Note: the PDK is modified. The flow below ran on ASAP7 with modified .lib files, in which the cells' delays, pin capacitances and power were randomly rescaled. The results are therefore not those of the original ASAP7. The other PDK files (.lef, .gds, wire RC) are unchanged.

==> src/rtl/matrix_mul_seq_if.sv <==
// Stream bundle for matrix_mul_seq: serial element input (A then B) and
// row-major result output with a last marker.
interface matrix_mul_seq_if #(
  parameter int DATA_W = 4,
  parameter int OUT_W  = 8
);
  logic              in_valid;
  logic              in_ready;
  logic [DATA_W-1:0] in_data;
  logic              out_valid;
  logic              out_ready;
  logic [OUT_W-1:0]  out_data;
  logic              out_last;

  modport master (
    output in_valid, in_data, out_ready,
    input  in_ready, out_valid, out_data, out_last
  );

  modport slave (
    input  in_valid, in_data, out_ready,
    output in_ready, out_valid, out_data, out_last
  );
endinterface

==> src/rtl/matrix_mul_seq.sv <==
// 2x2 matrix multiplier sharing one MAC over eight compute steps (load -> compute -> output).
// Define MATRIX_MUL_SEQ_SAT_EN to saturate out-of-range results instead of truncating them.
module matrix_mul_seq #(
  parameter int DATA_W = 4,
  parameter int OUT_W  = 8
) (
  input  logic            clk,
  input  logic            rst,
  matrix_mul_seq_if.slave bus,
  output logic            busy,
  output logic            overflow
);

  localparam int PROD_W = 2 * DATA_W;
  localparam int ACC_W  = 2 * DATA_W + 1;
  localparam int CMP_W  = (ACC_W > OUT_W) ? ACC_W : OUT_W;
  localparam logic [OUT_W-1:0] OUT_MAX = '1;

  typedef enum logic [1:0] {
    ST_LOAD    = 2'd0,
    ST_COMPUTE = 2'd1,
    ST_OUTPUT  = 2'd2
  } state_t;

  state_t            state_q, state_d;
  logic [2:0]        load_cnt_q, load_cnt_d;
  logic [2:0]        step_q, step_d;
  logic [1:0]        out_cnt_q, out_cnt_d;
  logic [ACC_W-1:0]  acc_q, acc_d;
  logic              ovf_q, ovf_d;
  logic [DATA_W-1:0] elem_q [8];
  logic [DATA_W-1:0] elem_d [8];
  logic [OUT_W-1:0]  c_q [4];
  logic [OUT_W-1:0]  c_d [4];

  logic              in_ready_w;
  logic [DATA_W-1:0] a_op;
  logic [DATA_W-1:0] b_op;
  logic [PROD_W-1:0] prod;
  logic [ACC_W-1:0]  sum;
  logic              sum_ovf;
  logic [OUT_W-1:0]  c_wr;

  assign in_ready_w = (state_q == ST_LOAD) && !rst;

  // Step s: i = s[2], j = s[1], k = s[0]; A[i][k] is slot 2i+k, B[k][j] is slot 4+2k+j.
  assign a_op = elem_q[{1'b0, step_q[2], step_q[0]}];
  assign b_op = elem_q[{1'b1, step_q[0], step_q[1]}];
  assign prod = {{DATA_W{1'b0}}, a_op} * {{DATA_W{1'b0}}, b_op};
  assign sum  = (step_q[0] ? acc_q : {ACC_W{1'b0}}) + {1'b0, prod};

  assign sum_ovf = CMP_W'(sum) > CMP_W'(OUT_MAX);

  always_comb begin
`ifdef MATRIX_MUL_SEQ_SAT_EN
    c_wr = sum_ovf ? OUT_MAX : OUT_W'(sum);
`else
    c_wr = OUT_W'(sum);
`endif
  end

  always_comb begin
    state_d    = state_q;
    load_cnt_d = load_cnt_q;
    step_d     = step_q;
    out_cnt_d  = out_cnt_q;
    acc_d      = acc_q;
    ovf_d      = ovf_q;
    elem_d     = elem_q;
    c_d        = c_q;

    case (state_q)
      ST_LOAD: begin
        if (bus.in_valid && in_ready_w) begin
          elem_d[load_cnt_q] = bus.in_data;
          load_cnt_d         = load_cnt_q + 3'd1;
          if (load_cnt_q == 3'd0) begin
            ovf_d = 1'b0;
          end
          if (load_cnt_q == 3'd7) begin
            state_d = ST_COMPUTE;
            step_d  = 3'd0;
          end
        end
      end

      ST_COMPUTE: begin
        acc_d  = sum;
        step_d = step_q + 3'd1;
        if (step_q[0]) begin
          c_d[step_q[2:1]] = c_wr;
          if (sum_ovf) begin
            ovf_d = 1'b1;
          end
        end
        if (step_q == 3'd7) begin
          state_d   = ST_OUTPUT;
          out_cnt_d = 2'd0;
        end
      end

      ST_OUTPUT: begin
        if (bus.out_ready) begin
          out_cnt_d = out_cnt_q + 2'd1;
          if (out_cnt_q == 2'd3) begin
            state_d    = ST_LOAD;
            load_cnt_d = 3'd0;
          end
        end
      end

      default: begin
        state_d = ST_LOAD;
      end
    endcase
  end

  always_ff @(posedge clk) begin
    if (rst) begin
      state_q    <= ST_LOAD;
      load_cnt_q <= 3'd0;
      step_q     <= 3'd0;
      out_cnt_q  <= 2'd0;
      acc_q      <= '0;
      ovf_q      <= 1'b0;
      for (int n = 0; n < 8; n++) begin
        elem_q[n] <= '0;
      end
      for (int n = 0; n < 4; n++) begin
        c_q[n] <= '0;
      end
    end else begin
      state_q    <= state_d;
      load_cnt_q <= load_cnt_d;
      step_q     <= step_d;
      out_cnt_q  <= out_cnt_d;
      acc_q      <= acc_d;
      ovf_q      <= ovf_d;
      for (int n = 0; n < 8; n++) begin
        elem_q[n] <= elem_d[n];
      end
      for (int n = 0; n < 4; n++) begin
        c_q[n] <= c_d[n];
      end
    end
  end

  assign bus.in_ready  = in_ready_w;
  assign bus.out_valid = (state_q == ST_OUTPUT);
  assign bus.out_data  = (state_q == ST_OUTPUT) ? c_q[out_cnt_q] : '0;
  assign bus.out_last  = (state_q == ST_OUTPUT) && (out_cnt_q == 2'd3);
  assign busy          = (state_q != ST_LOAD) || (load_cnt_q != 3'd0);
  assign overflow      = ovf_q;

endmodule

==> src/flat_wrapper.sv <==
// flat-port wrapper written by rule: the top's interface ports become plain ports
module matrix_mul_seq_flat 
#(
  parameter int DATA_W = 4,
  parameter int OUT_W  = 8
)
  (clk, rst, busy, overflow, bus_in_valid, bus_in_data, bus_out_ready, bus_in_ready, bus_out_valid, bus_out_data, bus_out_last);
  matrix_mul_seq_if #(.DATA_W(DATA_W), .OUT_W(OUT_W)) bus_i ();
  input  logic clk;
  input  logic rst;
  output logic busy;
  output logic overflow;
  input wire logic [$bits(bus_i.in_valid)-1:0] bus_in_valid;
  input wire logic [$bits(bus_i.in_data)-1:0] bus_in_data;
  input wire logic [$bits(bus_i.out_ready)-1:0] bus_out_ready;
  output wire logic [$bits(bus_i.in_ready)-1:0] bus_in_ready;
  output wire logic [$bits(bus_i.out_valid)-1:0] bus_out_valid;
  output wire logic [$bits(bus_i.out_data)-1:0] bus_out_data;
  output wire logic [$bits(bus_i.out_last)-1:0] bus_out_last;
  assign bus_i.in_valid = bus_in_valid;
  assign bus_i.in_data = bus_in_data;
  assign bus_i.out_ready = bus_out_ready;
  assign bus_in_ready = bus_i.in_ready;
  assign bus_out_valid = bus_i.out_valid;
  assign bus_out_data = bus_i.out_data;
  assign bus_out_last = bus_i.out_last;
  matrix_mul_seq #(.DATA_W(DATA_W), .OUT_W(OUT_W)) u_core (.clk(clk), .rst(rst), .bus(bus_i), .busy(busy), .overflow(overflow));
endmodule
==> config.mk <==
export PLATFORM = asap7
export DESIGN_NAME = matrix_mul_seq_flat
export DESIGN_NICKNAME = d
export VERILOG_FILES = /design/src/rtl/matrix_mul_seq_if.sv /design/src/rtl/matrix_mul_seq.sv /design/src/flat_wrapper.sv
export SDC_FILE = /design/constraint.sdc
export NUM_CORES = 1
export LEC_CHECK = 0
export ABC_AREA = 1
export BUFFER_PORTS_ARGS = -buffer_cell BUFx2_ASAP7_75t_R
export CORE_ASPECT_RATIO = 1.25
export CORE_MARGIN = 0.5
export CORE_UTILIZATION = 55
export CORNER = TC
export CTS_CLUSTER_SIZE = 28
export DETAILED_ROUTE_END_ITERATION = 8
export GPL_TIMING_DRIVEN = 0
export PLACE_DENSITY = 0.74
export SLEW_MARGIN = 20
export SYNTH_ARGS = -nofsm -noshare
export SYNTH_HDL_FRONTEND = slang
export SYNTH_SLANG_ARGS = --single-unit
export TC_NLDM_LIB_FILES = /design/modified/asap7sc7p5t_AO_RVT_TT_nldm_211120.lib /design/modified/asap7sc7p5t_INVBUF_RVT_TT_nldm_220122.lib /design/modified/asap7sc7p5t_OA_RVT_TT_nldm_211120.lib /design/modified/asap7sc7p5t_SIMPLE_RVT_TT_nldm_211120.lib /design/modified/asap7sc7p5t_SEQ_RVT_TT_nldm_220123.lib
==> constraint.sdc <==
# times in ps, capacitances in fF
create_clock -name clk -period 840 [get_ports clk]
set_input_delay 168 -clock clk [delete_from_list [all_inputs] [get_ports clk]]
set_output_delay 168 -clock clk [all_outputs]
set_load 3 [all_outputs]
==> asap7_excerpts/config.mk <==
# From asap7/config.mk (excerpt)
# A value set with ?= is a default, which the design's own settings replace.
export DONT_USE_CELLS          = *x1p*_ASAP7* *xp*_ASAP7*
export DONT_USE_CELLS          += SDF* ICG*
export IO_PLACER_H             ?= M4
export IO_PLACER_V             ?= M5
export PLACE_DENSITY ?= 0.60
export MIN_ROUTING_LAYER       ?= M2
export MIN_CLK_ROUTING_LAYER   ?= M4
export MAX_ROUTING_LAYER       ?= M7
==> asap7_excerpts/tech.lef <==
# From asap7/lef/asap7_tech_1x_201209.lef (excerpt)
LAYER M2
  TYPE ROUTING ;
  DIRECTION HORIZONTAL ;
  WIDTH 0.018 ;
  PITCH 0.045 0.036 ;
END M2
LAYER M3
  TYPE ROUTING ;
  DIRECTION VERTICAL ;
  PITCH 0.036 ;
  WIDTH 0.018 ;
END M3
LAYER M4
  TYPE ROUTING ;
  DIRECTION HORIZONTAL ;
  PITCH 0.048 ;
  WIDTH 0.024 ;
END M4
LAYER M5
  TYPE ROUTING ;
  DIRECTION VERTICAL ;
  PITCH 0.048 ;
  WIDTH 0.024 ;
END M5
LAYER M6
  TYPE ROUTING ;
  DIRECTION HORIZONTAL ;
  PITCH 0.064 ;
  WIDTH 0.032 ;
END M6
LAYER M7
  TYPE ROUTING ;
  DIRECTION VERTICAL ;
  PITCH 0.064 ;
  WIDTH 0.032 ;
  TYPE ROUTING ;
  DIRECTION VERTICAL ;
END M7
# From asap7/lef/asap7sc7p5t_28_R_1x_220121a.lef (excerpt)
SITE asap7sc7p5t
  CLASS CORE ;
  SIZE 0.054 BY 0.270 ;
END asap7sc7p5t
==> asap7_excerpts/setRC.tcl <==
# From asap7/setRC.tcl (excerpt)
# Resistance in kohm and capacitance in fF, per um of wire. Final timing uses extracted values instead.
set_layer_rc -layer M2 -resistance 4.62311E-02 -capacitance 1.84542E-01
set_layer_rc -layer M3 -resistance 3.63251E-02 -capacitance 1.53955E-01
set_layer_rc -layer M4 -resistance 2.03083E-02 -capacitance 1.89434E-01
set_layer_rc -layer M5 -resistance 1.93005E-02 -capacitance 1.71593E-01
set_layer_rc -layer M6 -resistance 1.18619E-02 -capacitance 1.76146E-01
set_layer_rc -layer M7 -resistance 1.25311E-02 -capacitance 1.47030E-01
set_wire_rc -signal -resistance 3.23151E-02 -capacitance 1.73323E-01
set_wire_rc -clock -resistance 5.13971E-02 -capacitance 1.44549E-01
==> asap7_excerpts/modified/cells.lib <==
/* Modified .lib (not the original ASAP7 values) */
/* Excerpt of the modified library that the flow read. Cells: for some kinds of gate, the type with
   the most instances after synthesis of run 1. It also covers part of the worst setup path after
   synthesis of run 1. Some of that path's arcs have their delay table, with only the index points
   near the path's slews and loads. Where several tables fit an arc's edges, the slowest sets its
   delay; tables that set no delay on this path are left out. The other tables are samples, cut to
   their first index points. All files have the units and conditions of the first. Other cells,
   attributes and tables are omitted. */
/* /design/modified/asap7sc7p5t_AO_RVT_TT_nldm_211120.lib (modified) */
library (asap7sc7p5t_AO_RVT_TT_nldm_211120) {
  delay_model : table_lookup;
  capacitive_load_unit (1,ff);
  leakage_power_unit : "1pW";
  time_unit : "1ps";
  voltage_unit : "1V";
  input_threshold_pct_fall : 50;
  input_threshold_pct_rise : 50;
  nom_voltage : 0.7;
  output_threshold_pct_fall : 50;
  output_threshold_pct_rise : 50;
  slew_lower_threshold_pct_fall : 10;
  slew_lower_threshold_pct_rise : 10;
  slew_upper_threshold_pct_fall : 90;
  slew_upper_threshold_pct_rise : 90;
  lu_table_template (delay_template_7x7_x1) {
    variable_1 : input_net_transition;
    variable_2 : total_output_net_capacitance;
  }
  power_lut_template (power_template_7x7_x1) {
    variable_1 : input_transition_time;
    variable_2 : total_output_net_capacitance;
  }
  cell (AO21x1_ASAP7_75t_R) {
    area : 0.08748;
    leakage_power () {
      value : 138.32;
    }
    pin (Y) {
      direction : output;
      function : "(A1 * A2) + (B)";
      max_capacitance : 46.08;
      timing () {
        related_pin : "A2";
        timing_sense : positive_unate;
        timing_type : combinational;
        cell_fall (delay_template_7x7_x1) {
          index_1 ("10, 20");
          index_2 ("0.72, 1.44");
          values ( \
            "22.5562, 25.9085", \
            "25.9058, 29.2489" \
          );
        }
      }
      internal_power () {
        related_pin : "B";
        when : "(!A1 * !A2)";
        rise_power (power_template_7x7_x1) {
          index_1 ("5, 10, 20");
          index_2 ("0.72, 1.44, 2.88");
          values ( \
            "0.0970291, 0.100921, 0.104107", \
            "0.0930355, 0.0967075, 0.100011", \
            "0.0891226, 0.0922173, 0.0963859" \
          );
        }
      }
    }
    pin (A1) {
      direction : input;
      capacitance : 0.44482;
    }
    pin (A2) {
      direction : input;
      capacitance : 0.456016;
    }
    pin (B) {
      direction : input;
      capacitance : 0.45659;
    }
  }
}
/* /design/modified/asap7sc7p5t_INVBUF_RVT_TT_nldm_220122.lib (modified) */
library (asap7sc7p5t_INVBUF_RVT_TT_nldm_211120) {
  lu_table_template (delay_template_7x7_x1) {
    variable_1 : input_net_transition;
    variable_2 : total_output_net_capacitance;
  }
  cell (BUFx2_ASAP7_75t_R) {
    area : 0.0729;
    leakage_power () {
      value : 159.618;
    }
    pin (Y) {
      direction : output;
      function : "A";
      max_capacitance : 92.16;
    }
    pin (A) {
      direction : input;
      capacitance : 0.432766;
    }
  }
  cell (BUFx6f_ASAP7_75t_R) {
    area : 0.1458;
    pin (Y) {
      direction : output;
      function : "A";
      max_capacitance : 184.32;
      timing () {
        related_pin : "A";
        timing_sense : positive_unate;
        timing_type : combinational;
        cell_fall (delay_template_7x7_x1) {
          index_1 ("5, 10, 20");
          index_2 ("2.88, 5.76, 11.52");
          values ( \
            "12.0504, 13.7593, 16.6167", \
            "13.4412, 15.1515, 18.0147", \
            "16.1579, 17.844, 20.7075" \
          );
        }
      }
    }
    pin (A) {
      direction : input;
      capacitance : 0.974325;
    }
  }
  cell (INVx1_ASAP7_75t_R) {
    area : 0.04374;
    leakage_power () {
      value : 47.5777;
    }
    pin (Y) {
      direction : output;
      function : "!A";
      max_capacitance : 46.08;
    }
    pin (A) {
      direction : input;
      capacitance : 0.508341;
    }
  }
  cell (INVx5_ASAP7_75t_R) {
    area : 0.10206;
    pin (Y) {
      direction : output;
      function : "!A";
      max_capacitance : 184.32;
      timing () {
        related_pin : "A";
        timing_sense : negative_unate;
        timing_type : combinational;
        cell_fall (delay_template_7x7_x1) {
          index_1 ("5, 10");
          index_2 ("2.88, 5.76");
          values ( \
            "6.53239, 8.89646", \
            "8.37017, 10.9475" \
          );
        }
      }
    }
    pin (A) {
      direction : input;
      capacitance : 2.38414;
    }
  }
}
/* /design/modified/asap7sc7p5t_OA_RVT_TT_nldm_211120.lib (modified) */
library (asap7sc7p5t_OA_RVT_TT_nldm_211120) {
  lu_table_template (delay_template_7x7_x1) {
    variable_1 : input_net_transition;
    variable_2 : total_output_net_capacitance;
  }
  cell (OA21x2_ASAP7_75t_R) {
    area : 0.10206;
    pin (Y) {
      direction : output;
      function : "(A1 * B) + (A2 * B)";
      max_capacitance : 92.16;
      timing () {
        related_pin : "A1";
        timing_sense : positive_unate;
        timing_type : combinational;
        cell_fall (delay_template_7x7_x1) {
          index_1 ("5, 10, 20");
          index_2 ("1.44, 2.88");
          values ( \
            "26.0064, 29.8067", \
            "27.3773, 31.167", \
            "30.128, 33.9133" \
          );
        }
      }
    }
    pin (A1) {
      direction : input;
      capacitance : 0.427107;
    }
    pin (A2) {
      direction : input;
      capacitance : 0.450366;
    }
    pin (B) {
      direction : input;
      capacitance : 0.440944;
    }
  }
  cell (OAI21x1_ASAP7_75t_R) {
    area : 0.11664;
    leakage_power () {
      value : 130.279;
    }
    pin (Y) {
      direction : output;
      function : "(!A1 * !A2) + (!B)";
      max_capacitance : 46.08;
    }
    pin (A1) {
      direction : input;
      capacitance : 0.856548;
    }
    pin (A2) {
      direction : input;
      capacitance : 0.733423;
    }
    pin (B) {
      direction : input;
      capacitance : 0.963031;
    }
  }
}
/* /design/modified/asap7sc7p5t_SIMPLE_RVT_TT_nldm_211120.lib (modified) */
library (asap7sc7p5t_SIMPLE_RVT_TT_nldm_211120) {
  lu_table_template (delay_template_7x7_x1) {
    variable_1 : input_net_transition;
    variable_2 : total_output_net_capacitance;
  }
  power_lut_template (power_template_7x7_x1) {
    variable_1 : input_transition_time;
    variable_2 : total_output_net_capacitance;
  }
  cell (AND2x2_ASAP7_75t_R) {
    area : 0.08748;
    leakage_power () {
      value : 101.854;
    }
    pin (Y) {
      direction : output;
      function : "(A * B)";
      max_capacitance : 92.16;
      timing () {
        related_pin : "B";
        timing_sense : positive_unate;
        timing_type : combinational;
        cell_rise (delay_template_7x7_x1) {
          index_1 ("5, 10, 20, 40");
          index_2 ("1.44, 2.88");
          values ( \
            "13.1834, 15.6398", \
            "14.3086, 16.7602", \
            "16.3813, 18.8149", \
            "19.8462, 22.3393" \
          );
        }
      }
    }
    pin (A) {
      direction : input;
      capacitance : 0.405994;
    }
    pin (B) {
      direction : input;
      capacitance : 0.44211;
    }
  }
  cell (FAx1_ASAP7_75t_R) {
    area : 0.20412;
    leakage_power () {
      value : 148.532;
    }
    pin (CON) {
      direction : output;
      function : "(!A * !B) + (!A * !CI) + (!B * !CI)";
      max_capacitance : 46.08;
      timing () {
        related_pin : "B";
        timing_sense : negative_unate;
        timing_type : combinational;
        when : "(!A * CI)";
        cell_rise (delay_template_7x7_x1) {
          index_1 ("10, 20, 40, 80, 160");
          index_2 ("0.72, 1.44, 2.88, 5.76");
          values ( \
            "27.3201, 34.5519, 48.7135, 76.5855", \
            "31.2123, 38.5122, 52.6821, 80.695", \
            "38.9322, 46.3622, 60.5342, 88.6129", \
            "50.6755, 60.4945, 77.0903, 105.393", \
            "66.8799, 79.612, 101.727, 136.916" \
          );
        }
      }
    }
    pin (SN) {
      direction : output;
      function : "(A * B * !CI) + (A * !B * CI) + (!A * B * CI) + (!A * !B * !CI)";
      max_capacitance : 46.08;
    }
    pin (A) {
      direction : input;
      capacitance : 1.33368;
    }
    pin (B) {
      direction : input;
      capacitance : 1.4576;
    }
    pin (CI) {
      direction : input;
      capacitance : 1.09096;
    }
  }
  cell (NAND2x1_ASAP7_75t_R) {
    area : 0.08748;
    leakage_power () {
      value : 104.008;
    }
    pin (Y) {
      direction : output;
      function : "(!A) + (!B)";
      max_capacitance : 46.08;
      timing () {
        related_pin : "A";
        timing_sense : negative_unate;
        timing_type : combinational;
        cell_rise (delay_template_7x7_x1) {
          index_1 ("5, 10, 20");
          index_2 ("0.72, 1.44");
          values ( \
            "12.3487, 15.8761", \
            "14.3901, 18.0333", \
            "18.7433, 22.3179" \
          );
        }
      }
    }
    pin (A) {
      direction : input;
      capacitance : 1.01989;
    }
    pin (B) {
      direction : input;
      capacitance : 1.02004;
    }
  }
  cell (NOR2x1_ASAP7_75t_R) {
    area : 0.08748;
    leakage_power () {
      value : 83.7041;
    }
    pin (Y) {
      direction : output;
      function : "(!A * !B)";
      max_capacitance : 46.08;
      timing () {
        related_pin : "B";
        timing_sense : negative_unate;
        timing_type : combinational;
        cell_rise (delay_template_7x7_x1) {
          index_1 ("20, 40");
          index_2 ("0.72, 1.44, 2.88");
          values ( \
            "14.4879, 18.6737, 25.5151", \
            "18.4972, 24.0884, 32.8755" \
          );
        }
      }
      internal_power () {
        related_pin : "B";
        rise_power (power_template_7x7_x1) {
          index_1 ("5, 10, 20");
          index_2 ("0.72, 1.44");
          values ( \
            "0.301067, 0.306967", \
            "0.291522, 0.300601", \
            "0.284968, 0.289806" \
          );
        }
      }
    }
    pin (A) {
      direction : input;
      capacitance : 0.680925;
    }
    pin (B) {
      direction : input;
      capacitance : 0.691682;
    }
  }
  cell (OR3x1_ASAP7_75t_R) {
    area : 0.08748;
    leakage_power () {
      value : 61.2476;
    }
    pin (Y) {
      direction : output;
      function : "(A) + (B) + (C)";
      max_capacitance : 46.08;
      timing () {
        related_pin : "A";
        timing_sense : positive_unate;
        timing_type : combinational;
        cell_rise (delay_template_7x7_x1) {
          index_1 ("5, 10");
          index_2 ("0.72, 1.44");
          values ( \
            "15.0343, 18.4924", \
            "16.9279, 20.3794" \
          );
        }
      }
    }
    pin (A) {
      direction : input;
      capacitance : 0.567849;
    }
    pin (B) {
      direction : input;
      capacitance : 0.53094;
    }
    pin (C) {
      direction : input;
      capacitance : 0.531214;
    }
  }
  cell (XOR2x2_ASAP7_75t_R) {
    area : 0.16038;
    leakage_power () {
      value : 301.512;
    }
    pin (Y) {
      direction : output;
      function : "(A * !B) + (!A * B)";
      max_capacitance : 92.16;
      timing () {
        related_pin : "A";
        timing_sense : negative_unate;
        timing_type : combinational;
        when : "B";
        cell_rise (delay_template_7x7_x1) {
          index_1 ("5, 10");
          index_2 ("1.44, 2.88, 5.76");
          values ( \
            "28.6281, 32.0205, 37.8215", \
            "30.0803, 33.4667, 39.2708" \
          );
        }
      }
    }
    pin (A) {
      direction : input;
      capacitance : 0.653794;
    }
    pin (B) {
      direction : input;
      capacitance : 0.690142;
    }
  }
}
/* /design/modified/asap7sc7p5t_SEQ_RVT_TT_nldm_220123.lib (modified) */
library (asap7sc7p5t_SEQ_RVT_TT_nldm_220123) {
  lu_table_template (delay_template_7x7) {
    variable_1 : input_net_transition;
    variable_2 : total_output_net_capacitance;
  }
  power_lut_template (passive_power_template_7x1) {
    variable_1 : input_transition_time;
  }
  cell (DFFHQNx1_ASAP7_75t_R) {
    area : 0.2916;
    leakage_power () {
      value : 181.492;
    }
    pin (QN) {
      direction : output;
      function : "IQN";
      max_capacitance : 46.08;
      timing () {
        related_pin : "CLK";
        timing_sense : non_unate;
        timing_type : rising_edge;
        cell_rise (delay_template_7x7) {
          index_1 ("5, 10");
          index_2 ("0.72, 1.44, 2.88");
          values ( \
            "51.1053, 56.4168, 65.0674", \
            "52.9863, 58.3038, 66.9563" \
          );
        }
      }
    }
    pin (CLK) {
      direction : input;
      capacitance : 0.327568;
      internal_power () {
        when : "(!D * !QN)";
        fall_power (passive_power_template_7x1) {
          index_1 ("5, 10");
          values ( \
            "0.883709, 0.878424" \
          );
        }
      }
    }
    pin (D) {
      direction : input;
      capacitance : 0.385587;
    }
    ff (IQN,IQNN) {
      clocked_on : "CLK";
      next_state : "!D";
    }
  }
}
Results with the modified .lib:
# == Use of the excerpt's cells after synthesis of run 1 ==
# synth_cells_by_type
lib_cell,n,total_area_um2
AO21x1,98,8.573
DFFHQNx1,84,24.494
INVx1,56,2.449
NOR2x1,49,4.287
BUFx2,48,3.499
AND2x2,37,3.237
OAI21x1,26,3.033
NAND2x1,22,1.925
OA21x2,15,1.531
FAx1,10,2.041
XOR2x2,9,1.443
OR3x1,5,0.437
BUFx6f,1,0.146
INVx5,1,0.102
types not in the excerpt (18),123,14.463
all cells,584,71.661

# == Slew, load and delay along the worst setup path after synthesis of run 1 ==
# Ideal clock, no wire load.
# synth_launch
kind,register -> register
launch_clk_at_ps,0.0
# synth_arcs
lib_cell,arc,edge_in_out,in_slew_ps,fanout,load_fF,cell_delay_ps
DFFHQNx1,CLK to QN,rise to rise,0.0,1,1.90,57.3
BUFx12f,A to Y,rise to rise,31.3,10,8.46,18.4
INVx5,A to Y,rise to fall,9.2,5,3.23,8.4
BUFx6f,A to Y,fall to fall,8.5,10,5.51,14.6
AO21x1,A1 to Y,fall to fall,8.3,1,0.42,21.6
OA22x2,A1 to Y,fall to fall,9.2,4,3.37,33.3
NOR2x1,B to Y,fall to rise,20.1,1,0.60,13.8
XOR2x2,A to Y,rise to fall,15.9,2,0.97,25.3
XOR2x2,A to Y,fall to rise,9.2,1,1.46,29.9
FAx1,B to CON,rise to fall,11.4,1,0.51,20.3
FAx1,CON to SN,fall to rise,26.2,1,0.51,20.7
INVx1,A to Y,rise to fall,37.9,1,1.46,21.1
FAx1,B to CON,fall to rise,23.0,3,2.20,47.1
FAx1,CON to SN,rise to fall,72.0,1,1.46,36.2
FAx1,B to CON,fall to rise,47.8,1,0.51,38.9
INVx1,A to Y,rise to fall,47.4,2,1.55,23.5
AO21x1,B to Y,fall to fall,26.0,1,0.46,27.5
AO21x1,A2 to Y,fall to fall,11.0,2,1.08,24.6
OA21x2,A1 to Y,fall to fall,13.6,1,0.84,26.8
OAI21x1,A1 to Y,fall to rise,10.2,2,1.18,15.0
AND2x2,B to Y,rise to rise,19.9,2,1.31,16.1
OAI21x1,A1 to Y,rise to fall,7.7,1,0.77,9.2
AOI21x1,A2 to Y,fall to rise,13.4,1,0.39,12.3
# synth_capture
arrival_ps,561.8
t_required_ps,817.2
slack_ps,255.4

Results with the modified .lib:
==> flow_summary.ini, run 1 <==
[logic_synthesis]
netlist_area_before_placement_um2 = 71.7
cell_variety_after_synth = 32
yosys_warnings = 1
postSynthRegisterBits = 84
synth-xor-area-share = 0.0366
synth_sequential_area_ratio = 0.342
synth_top_flop_cell = DFFHQNx1
post_synth.cell_area_avg_um2 = 0.123
synthAdderAreaFrac = 0.0285
asyncSetResetFlopFracSynth = 0
synth_simple_gate_area_share = 0.168
syn-instance-count = 584
synthesis.nets = 602
synth_compound_area_frac = 0.327
synth_comb_area_leader = compound AO/OA/AOI/OAI gates

[timing]
totalNegativeSetupSlack_ps = 0
period_needed_ps = 625
fmaxAchievable_ghz = 1.60
max_slew_margin = 0.597
worst_slew_pin_slew_ps = 129
finClkSkew_ps = 3.24
finalSetupViolCount = 0
post-route-period-util = 0.744
slew_viol_final = 0
rsz_0062_raised_after_global_routing = false
final-hold-violation-count = 0

[status]
run_status = completed

[power_and_ir_drop]
cellLeakagePower_uw = 0.0742
max-vdd-ir-drop_mv = 1.42
power_density_nw_per_um2 = 3530

[worst_setup_path]
cp_data_required_time_ps = 880
timing.reg2reg.worst_path_depth = 17
cp_data_arrival_time_ps = 666
criticalPathCategory = flip-flop to flip-flop
setup.worst_path.start_class = flip-flop
end_kind = flip-flop
crit_fanout = 10

[final_layout]
syn2layout_area_growth_pct = 8.73
final_cell_area_um2 = 77.9
diodes = 0
mostFrequentLayoutCell = AO21x1
design.final.nets = 633
final_layout_size_suffix_gt1_frac = 0.302
fillers = 709
layout.cells.most_common_list = AO21x1 (98), DFFHQNx1 (84), BUFx2 (68)

[global_route]
grt_start_max_net_pins = 18
grt_usage = 0.112
number_of_global_route_vias_before_repair = 4659
total_congestion_overflow_after_global_routing = 0
grt_first_pass_wirelength_um = 2200

[clock_network]
cts_root_buf = BUFx4
clock_path_buffers = 2
cts_hold_buffers = 0
cts_tree = done
cts_setup_buffers = 0
htreeDepth = 3
post_cts_resized = 0
clkLatencyLatePin_ps = 47
post_cts_clock_slew_at_the_launch_and_capture_registers_of_the_worst_setup_and_hold_paths_ps = 20
cts.sinks = 84
cts_inserted_buffers = 9

[drt]
finalWirelength_um = 1310
firstDrtPassIters = 3
num_vias = 4853
post_drt_via_cell_ratio = 6.80
drt-initial-drc-count = 124
drc = 0
wire_per_inst_um = 1.83
antenna_left = 0

[flow_run]
timing.max_cap.violations = 0

[die]
boundaryPins = 21
core_um2 = 129
die-height_um = 13.8
core_rows = 47
die_area_um2 = 154
floorplan.initialDensity = 0.556
die_width_um = 11.2

[placed_design]
port_buffers = 20
post_dp_cell_area_um2 = 75.9
finalWeightedCongestion = 0.533
dpl_hpwl_um = 1020

[min_path]
hold_class = flip-flop to flip-flop
hold_path_depth = 1
Yosys cell counts (2+ instances only):
master,count,share of area
AND2x2,37,0.045
AND3x1,15,0.018
AO21x1,98,0.12
AOI21x1,59,0.096
BUFx2,48,0.049
BUFx3,2,0.0024
BUFx4f,2,0.0033
DFFHQNx1,84,0.34
FAx1,10,0.028
INVx1,56,0.034
INVx2,2,0.0016
NAND2x1,22,0.027
NOR2x1,49,0.060
NOR2x2,3,0.0061
OA211x2,23,0.037
OA21x2,15,0.021
OA22x2,3,0.0061
OAI21x1,26,0.042
OR3x1,5,0.0061
XNOR2x2,3,0.0067
XOR2x1,3,0.0073
XOR2x2,9,0.020
critical path: stages, from the launching register on:
cell	delay, ps
DFFHQNx1	65
BUFx12f	18
INVx5	10
BUFx6f	16
AO21x1	23
OA22x2	35
NOR2x1	15
XOR2x2	26
XOR2x2	30
FAx1	43
INVx1	22
FAx1	90
FAx1	43
INVx1	27
FAx1	71
INVx1	39
AO21x1	32
AOI21x1	10
cells by family after synthesis:
logic type      Yosys count
buf+inv                 114
xor+xnor                 16
fa+ha+maj                10
compound gates          226
simple gates            134
flops                    84
per-stage QoR:
step                 util  std cells  setup WS, ps  hold slack (ps)  total power, uW
global placement    0.589        698           223             54.1              207
finish              0.605        714           215             54.7              275
detailed placement  0.589        698           220             54.9              208
CTS                 0.605        714           210             54.9              276
floorplan               -        584           255             52.8              204
global route        0.605        714           182             56.5              280
state kept, by name (all words and copies together) (netlist names):
signal and flops:
u_core.acc_q 9, u_core.c_q 32, u_core.elem_q 32, u_core.load_cnt_q 3, u_core.out_cnt_q 2, u_core.overflow 1
u_core.state_q 2, u_core.step_q 3
area by class of cell:
type / count / area, um2 / area share
multi-input combinational: 386 / 40.1 / 0.515
sequential: 84 / 24.5 / 0.314
clock buffer: 9 / 0.919 / 0.0118
tap: 94 / 2.74 / 0.0352
clock inverter: 7 / 1.14 / 0.0146
buffer: 54 / 4.32 / 0.0554
timing repair buffer: 20 / 1.46 / 0.0187
inverter: 60 / 2.76 / 0.0354
routing by layer:
metal  wire length [um]  GRT usage  up-vias
M7                    0          0        -
M6                    0          0        0
M5                   18     0.0241        0
M4                   77     0.0199       23
M3                  737      0.250      207
M2                  475      0.243     2663
M1                    -          -     1960
final timing paths:
kind / start / to / slack [ps]
worst max-delay path: u_core.step_q[0]$_SDFFE_PP0P_ / u_core.c_q[20]$_SDFFE_PP0P_ / 215
worst min-delay path: u_core.c_q[18]$_SDFFE_PP0P_ / u_core.c_q[18]$_SDFFE_PP0P_ / 55
worst max register to register: u_core.step_q[0]$_SDFFE_PP0P_ / u_core.c_q[20]$_SDFFE_PP0P_ / 215
worst min register to register: u_core.c_q[18]$_SDFFE_PP0P_ / u_core.c_q[18]$_SDFFE_PP0P_ / 55
power by group:
group	internal (uW)	switching, uW	total (uW)
sequential	185	0.795	185
clock	35.7	38.7	74.4
combinational	7.74	7.29	15.1
total	228	46.8	275
Note: power is estimated with default switching activity, not from simulation.
==> run 2, diff against run 1 <==
- PLACE_DENSITY: 0.74 -> 0.77
- clock period: 840 -> 520 ps (I/O delays scaled with it)
Results with the modified .lib:
==> flow_summary.ini, run 2 (same netlist as run 1, synthesis figures left out) <==
[status]
violations_in_the_final_reports = setup timing
run_status = finished, violations left

[clock_network]
cts.sinks = 84
post_cts_clock_slew_at_the_launch_and_capture_registers_of_the_worst_setup_and_hold_paths_ps = 19
htreeDepth = 3
cts_hold_buffers = 0
cts_root_buf = BUFx4
clock_path_buffers = 2
clkLatencyLatePin_ps = 47
cts_tree = done
cts_inserted_buffers = 9

[power_and_ir_drop]
max-vdd-ir-drop_mv = 2.24
cellLeakagePower_uw = 0.0804
power_density_nw_per_um2 = 5530

[final_layout]
final_layout_size_suffix_gt1_frac = 0.326
non_filler_cells_final = 735
largest_registers = u_core.c_q: 32 flops, u_core.elem_q: 32 flops, u_core.acc_q: 9 flops
mostFrequentLayoutCell = AO21x1
layout.cells.most_common_list = AO21x1 (98), DFFHQNx1 (84), BUFx2 (68)
design.final.nets = 654
syn2layout_area_growth_pct = 11.4
diodes = 0

[global_route]
grt_usage = 0.110
number_of_global_route_vias_before_repair = 4717
grt_start_max_net_pins = 17
total_congestion_overflow_after_global_routing = 0
grt_first_pass_wirelength_um = 2170

[flow_run]
timing.max_cap.violations = 0

[timing]
totalNegativeSetupSlack_ps = -1105
fmaxAchievable_ghz = 1.72
max_slew_margin = 0.644
worst_hold_slack_ps = 54.5
rsz_0062_raised_after_global_routing = true
period_needed_ps = 581
finClkSkew_ps = 3.62
final_worst_slack_ps = -60.6
final-hold-violation-count = 0
finalSetupViolCount = 22
post-route-period-util = 1.12
worst_slew_pin_slew_ps = 114
slew_viol_final = 0

[die]
die_width_um = 11.2
die_area_um2 = 154
die-height_um = 13.8
core_um2 = 129
floorplan.initialDensity = 0.556
core_rows = 47
boundaryPins = 21

[worst_setup_path]
cp_data_arrival_time_ps = 614
criticalPathCategory = flip-flop to flip-flop
critical_path.reg2reg.endpoint = u_core.c_q[31]$_SDFFE_PP0P_
crit_fanout = 6
cp_data_required_time_ps = 553
critical_path_sink = u_core.c_q[31]$_SDFFE_PP0P_
timing.reg2reg.worst_path_depth = 20
critical_path.startpoint = u_core.step_q[0]$_SDFFE_PP0P_
setup.worst_path.start_class = flip-flop
setup.reg_to_reg.worst_slack_ps = -61
regToRegStartpoint = u_core.step_q[0]$_SDFFE_PP0P_
end_kind = flip-flop

[drt]
firstDrtPassIters = 3
num_vias = 4937
drc = 0
drt-initial-drc-count = 80
post_drt_via_cell_ratio = 6.72
antenna_left = 0
wire_per_inst_um = 1.76
finalWirelength_um = 1290

[placed_design]
placed_cells_incl_taps = 698
finalWeightedCongestion = 0.535
dp_slack_ps = -86.8
dpl_hpwl_um = 992
port_buffers = 20

[min_path]
hold_class = flip-flop to flip-flop
hold_path_depth = 1
run 2: cell type report:
class / count / area (um2)
fillers: 713 / 49.0
repair buffers: 41 / 3.35
well taps: 94 / 2.74
inverters: 60 / 2.87
clock inverters: 7 / 0.846
clock buffers: 9 / 0.919
multi-input cells: 386 / 40.1
flip-flops and latches: 84 / 24.5
plain buffers: 54 / 4.49
run 2: worst min-delay path by stage:
stage / from / to / slack [ps]
after floorplan: u_core.c_q[10]$_SDFFE_PP0P_ / u_core.c_q[10]$_SDFFE_PP0P_ / 53
final: u_core.c_q[18]$_SDFFE_PP0P_ / u_core.c_q[18]$_SDFFE_PP0P_ / 54
after global routing: u_core.c_q[18]$_SDFFE_PP0P_ / u_core.c_q[18]$_SDFFE_PP0P_ / 56
after global placement: u_core.c_q[18]$_SDFFE_PP0P_ / u_core.c_q[18]$_SDFFE_PP0P_ / 54
after detailed placement: u_core.c_q[18]$_SDFFE_PP0P_ / u_core.c_q[18]$_SDFFE_PP0P_ / 55
after CTS: u_core.c_q[18]$_SDFFE_PP0P_ / u_core.c_q[18]$_SDFFE_PP0P_ / 55
run 2: what timing repair did:
| action | CTS | global route |
|---|---|---|
| endpoints found under the setup margin | 27 | 32 |
| gates resized for setup | 8 | 0 |
| pin swaps | 14 | 5 |
| setup buffers | 19 | 3 |
| cloned | 0 | 0 |
run 2: metrics by stage:
step	area, um2	total power, uW	util
after floorplan	71.8	330	-
after global placement	76.0	335	0.590
after detailed placement	76.0	335	0.590
after CTS	79.6	442	0.618
after global routing	79.8	448	0.620
final	79.8	441	0.620
run 2: where the power goes:
part / internal, uW / switching (uW) / leakage [uW] / total (uW)
registers: 299 / 1.29 / 0.0145 / 300
clock network: 56.4 / 60.1 / 0.00196 / 117
logic: 13.1 / 11.7 / 0.0639 / 24.9
total: 368 / 73.2 / 0.0804 / 441
run 2: layer usage:
metal  track usage  vias up  routed length [um]
M4          0.0191       23                  59
M6               0        0                   0
M7               0        -                   0
M2           0.227     2740                 467
M5          0.0259        0                  21
M1               -     1999                   -
M3           0.252      175                 743
run 2: worst max-delay path, stage by stage (launching register included):
cell      delay (ps)
DFFHQNx1          59
BUFx12            21
INVx8              9
BUFx12f           12
BUFx6f            12
AO21x1            23
AO21x1            23
AND2x2            18
NOR2x1            18
XOR2x2            28
XOR2x2            30
FAx1              52
INVx1             21
FAx1              38
FAx1              30
INVx1             23
BUFx3             16
FAx1              22
AO221x1           46
XOR2x2            36
OA21x2            25
==> run 3, diff against run 2 <==
- CORE_ASPECT_RATIO: 1.25 -> unset
- PLACE_DENSITY: 0.77 -> 0.79
Results with the modified .lib:
==> flow_summary.ini, run 3 (same netlist as run 1, synthesis figures left out) <==
[power_and_ir_drop]
fin_total_pwr_uw = 445
max-vdd-ir-drop_mv = 2.98
power_density_nw_per_um2 = 5640
cellLeakagePower_uw = 0.0794

[final_layout]
non_filler_cells_final = 722
finalCoreUtilization = 0.615
largest_registers = u_core.c_q: 32 flops, u_core.elem_q: 32 flops, u_core.acc_q: 9 flops
design.final.nets = 651
final_layout_size_suffix_gt1_frac = 0.324
layout.cells.most_common_list = AO21x1 (98), DFFHQNx1 (84), BUFx2 (69)
syn2layout_area_growth_pct = 10.3
mostFrequentLayoutCell = AO21x1
diodes = 0
final_cell_area_um2 = 79.0

[die]
die_area_um2 = 154
boundaryPins = 21
core_rows = 42
die-height_um = 12.4
floorplan.initialDensity = 0.557
die_width_um = 12.4
core_um2 = 129

[timing]
worst_slew_pin_slew_ps = 109
finClkSkew_ps = 2.43
final_worst_slack_ps = -61.7
finalSetupViolCount = 22
post-route-period-util = 1.12
fmaxAchievable_ghz = 1.72
slew_viol_final = 0
totalNegativeSetupSlack_ps = -997
rsz_0062_raised_after_global_routing = true
period_needed_ps = 582
final-hold-violation-count = 0
max_slew_margin = 0.659

[clock_network]
htreeDepth = 3
cts_root_buf = BUFx4
clock_path_buffers = 2
post_cts_clock_slew_at_the_launch_and_capture_registers_of_the_worst_setup_and_hold_paths_ps = 17
cts_tree = done
clkLatencyLatePin_ps = 45
cts.sinks = 84
cts_inserted_buffers = 9
cts_hold_buffers = 0

[drt]
detailroute.wirelength.m3_um = 677
routed-wl-m4_um = 90
drc = 0
drt-initial-drc-count = 83
antenna_left = 0
firstDrtPassIters = 3
wire_per_inst_um = 1.77
post_drt_via_cell_ratio = 6.80
finalWirelength_um = 1280
num_vias = 4912
wl_m2_um = 482

[placed_design]
dpl_hpwl_um = 981
placed_cells_incl_taps = 688
port_buffers = 20
post_dp_cell_area_um2 = 75.7
finalWeightedCongestion = 0.536

[status]
violations_in_the_final_reports = setup timing
run_status = finished, violations left

[global_route]
grt_usage = 0.111
grt_start_max_net_pins = 15
grt_first_pass_wirelength_um = 2140
number_of_global_route_vias_before_repair = 4619
total_congestion_overflow_after_global_routing = 0

[min_path]
worstHoldStart = u_core.c_q[10]$_SDFFE_PP0P_
hold_class = flip-flop to flip-flop
hold_path_depth = 1
min_to = u_core.c_q[10]$_SDFFE_PP0P_

[worst_setup_path]
cp_data_arrival_time_ps = 613
setup.worst_path.start_class = flip-flop
critical_path.reg2reg.endpoint = u_core.overflow$_SDFFE_PP0P_
crit_fanout = 7
criticalPathCategory = flip-flop to flip-flop
cp_data_required_time_ps = 552
regToRegStartpoint = u_core.step_q[0]$_SDFFE_PP0P_
end_kind = flip-flop
setup.reg_to_reg.worst_slack_ps = -62
timing.reg2reg.worst_path_depth = 20

[flow_run]
timing.max_cap.violations = 0
[run 3: critical path, cell delays in order, from the launching register on]
cell	delay, ps
DFFHQNx1	58
BUFx12	21
INVx8	9
BUFx12f	13
AO21x1	21
OA22x2	29
NOR2x1	12
XOR2x2	25
XOR2x2	30
FAx1	42
INVx1	21
FAx1	80
FAx1	37
INVx1	25
AO21x1	29
AO21x1	26
OA21x2	28
OAI21x1	16
AND2x2	16
OAI21x1	9
AOI21x1	13
[run 3: power breakdown]
group / switching, uW / total [uW] / leakage (uW) / internal (uW)
Sequential: 1.29 / 301 / 0.0145 / 300
Combinational: 11.9 / 25.1 / 0.0628 / 13.1
Clock: 53.5 / 119 / 0.00202 / 66.0
[run 3: repair_timing]
action                     in CTS  in global routing
resized for setup               7                  1
setup endpoints to repair      27                 32
pin swaps                       8                  3
setup buffers                  11                  7
[run 3: worst max path at each step]
stage | startpoint | end | slack [ps] | cells past startpoint
finish | u_core.step_q[0]$_SDFFE_PP0P_ | u_core.overflow$_SDFFE_PP0P_ | -62 | 20
floorplan | u_core.step_q[0]$_SDFFE_PP0P_ | u_core.overflow$_SDFFE_PP0P_ | -52 | 20
global placement | u_core.step_q[2]$_SDFFE_PP0P_ | u_core.overflow$_SDFFE_PP0P_ | -84 | 20
detailed placement | u_core.step_q[2]$_SDFFE_PP0P_ | u_core.overflow$_SDFFE_PP0P_ | -88 | 20
global route | u_core.step_q[0]$_SDFFE_PP0P_ | u_core.overflow$_SDFFE_PP0P_ | -89 | 20
CTS | u_core.step_q[0]$_SDFFE_PP0P_ | u_core.overflow$_SDFFE_PP0P_ | -68 | 20
[run 3: per-layer routing]
layer,GRT usage,part of all wire,up-vias
M1,-,-,1995
M2,0.248,0.38,2681
M3,0.237,0.53,207
M4,0.0211,0.071,29
M5,0.0287,0.019,0
M6,0,0,0
M7,0,0,-
[run 3: through the flow]
stage | setup WS [ps] | hold slack [ps]
finish | -61.7 | 54.3
global route | -89.4 | 55.9
CTS | -68.1 | 54.7
detailed placement | -88.2 | 54.6
global placement | -84.4 | 53.9
floorplan | -52.1 | 52.8
[run 3: layout make-up]
type / instances / area, um2
Tap cell: 84 / 2.45
Clock buffer: 11 / 1.17
Inverter: 60 / 2.87
Multi-Input combinational cell: 386 / 40.2
Timing Repair Buffer: 38 / 3.03
Clock inverter: 5 / 0.394
Sequential cell: 84 / 24.5
Fill cell: 672 / 49.6
Buffer: 54 / 4.46
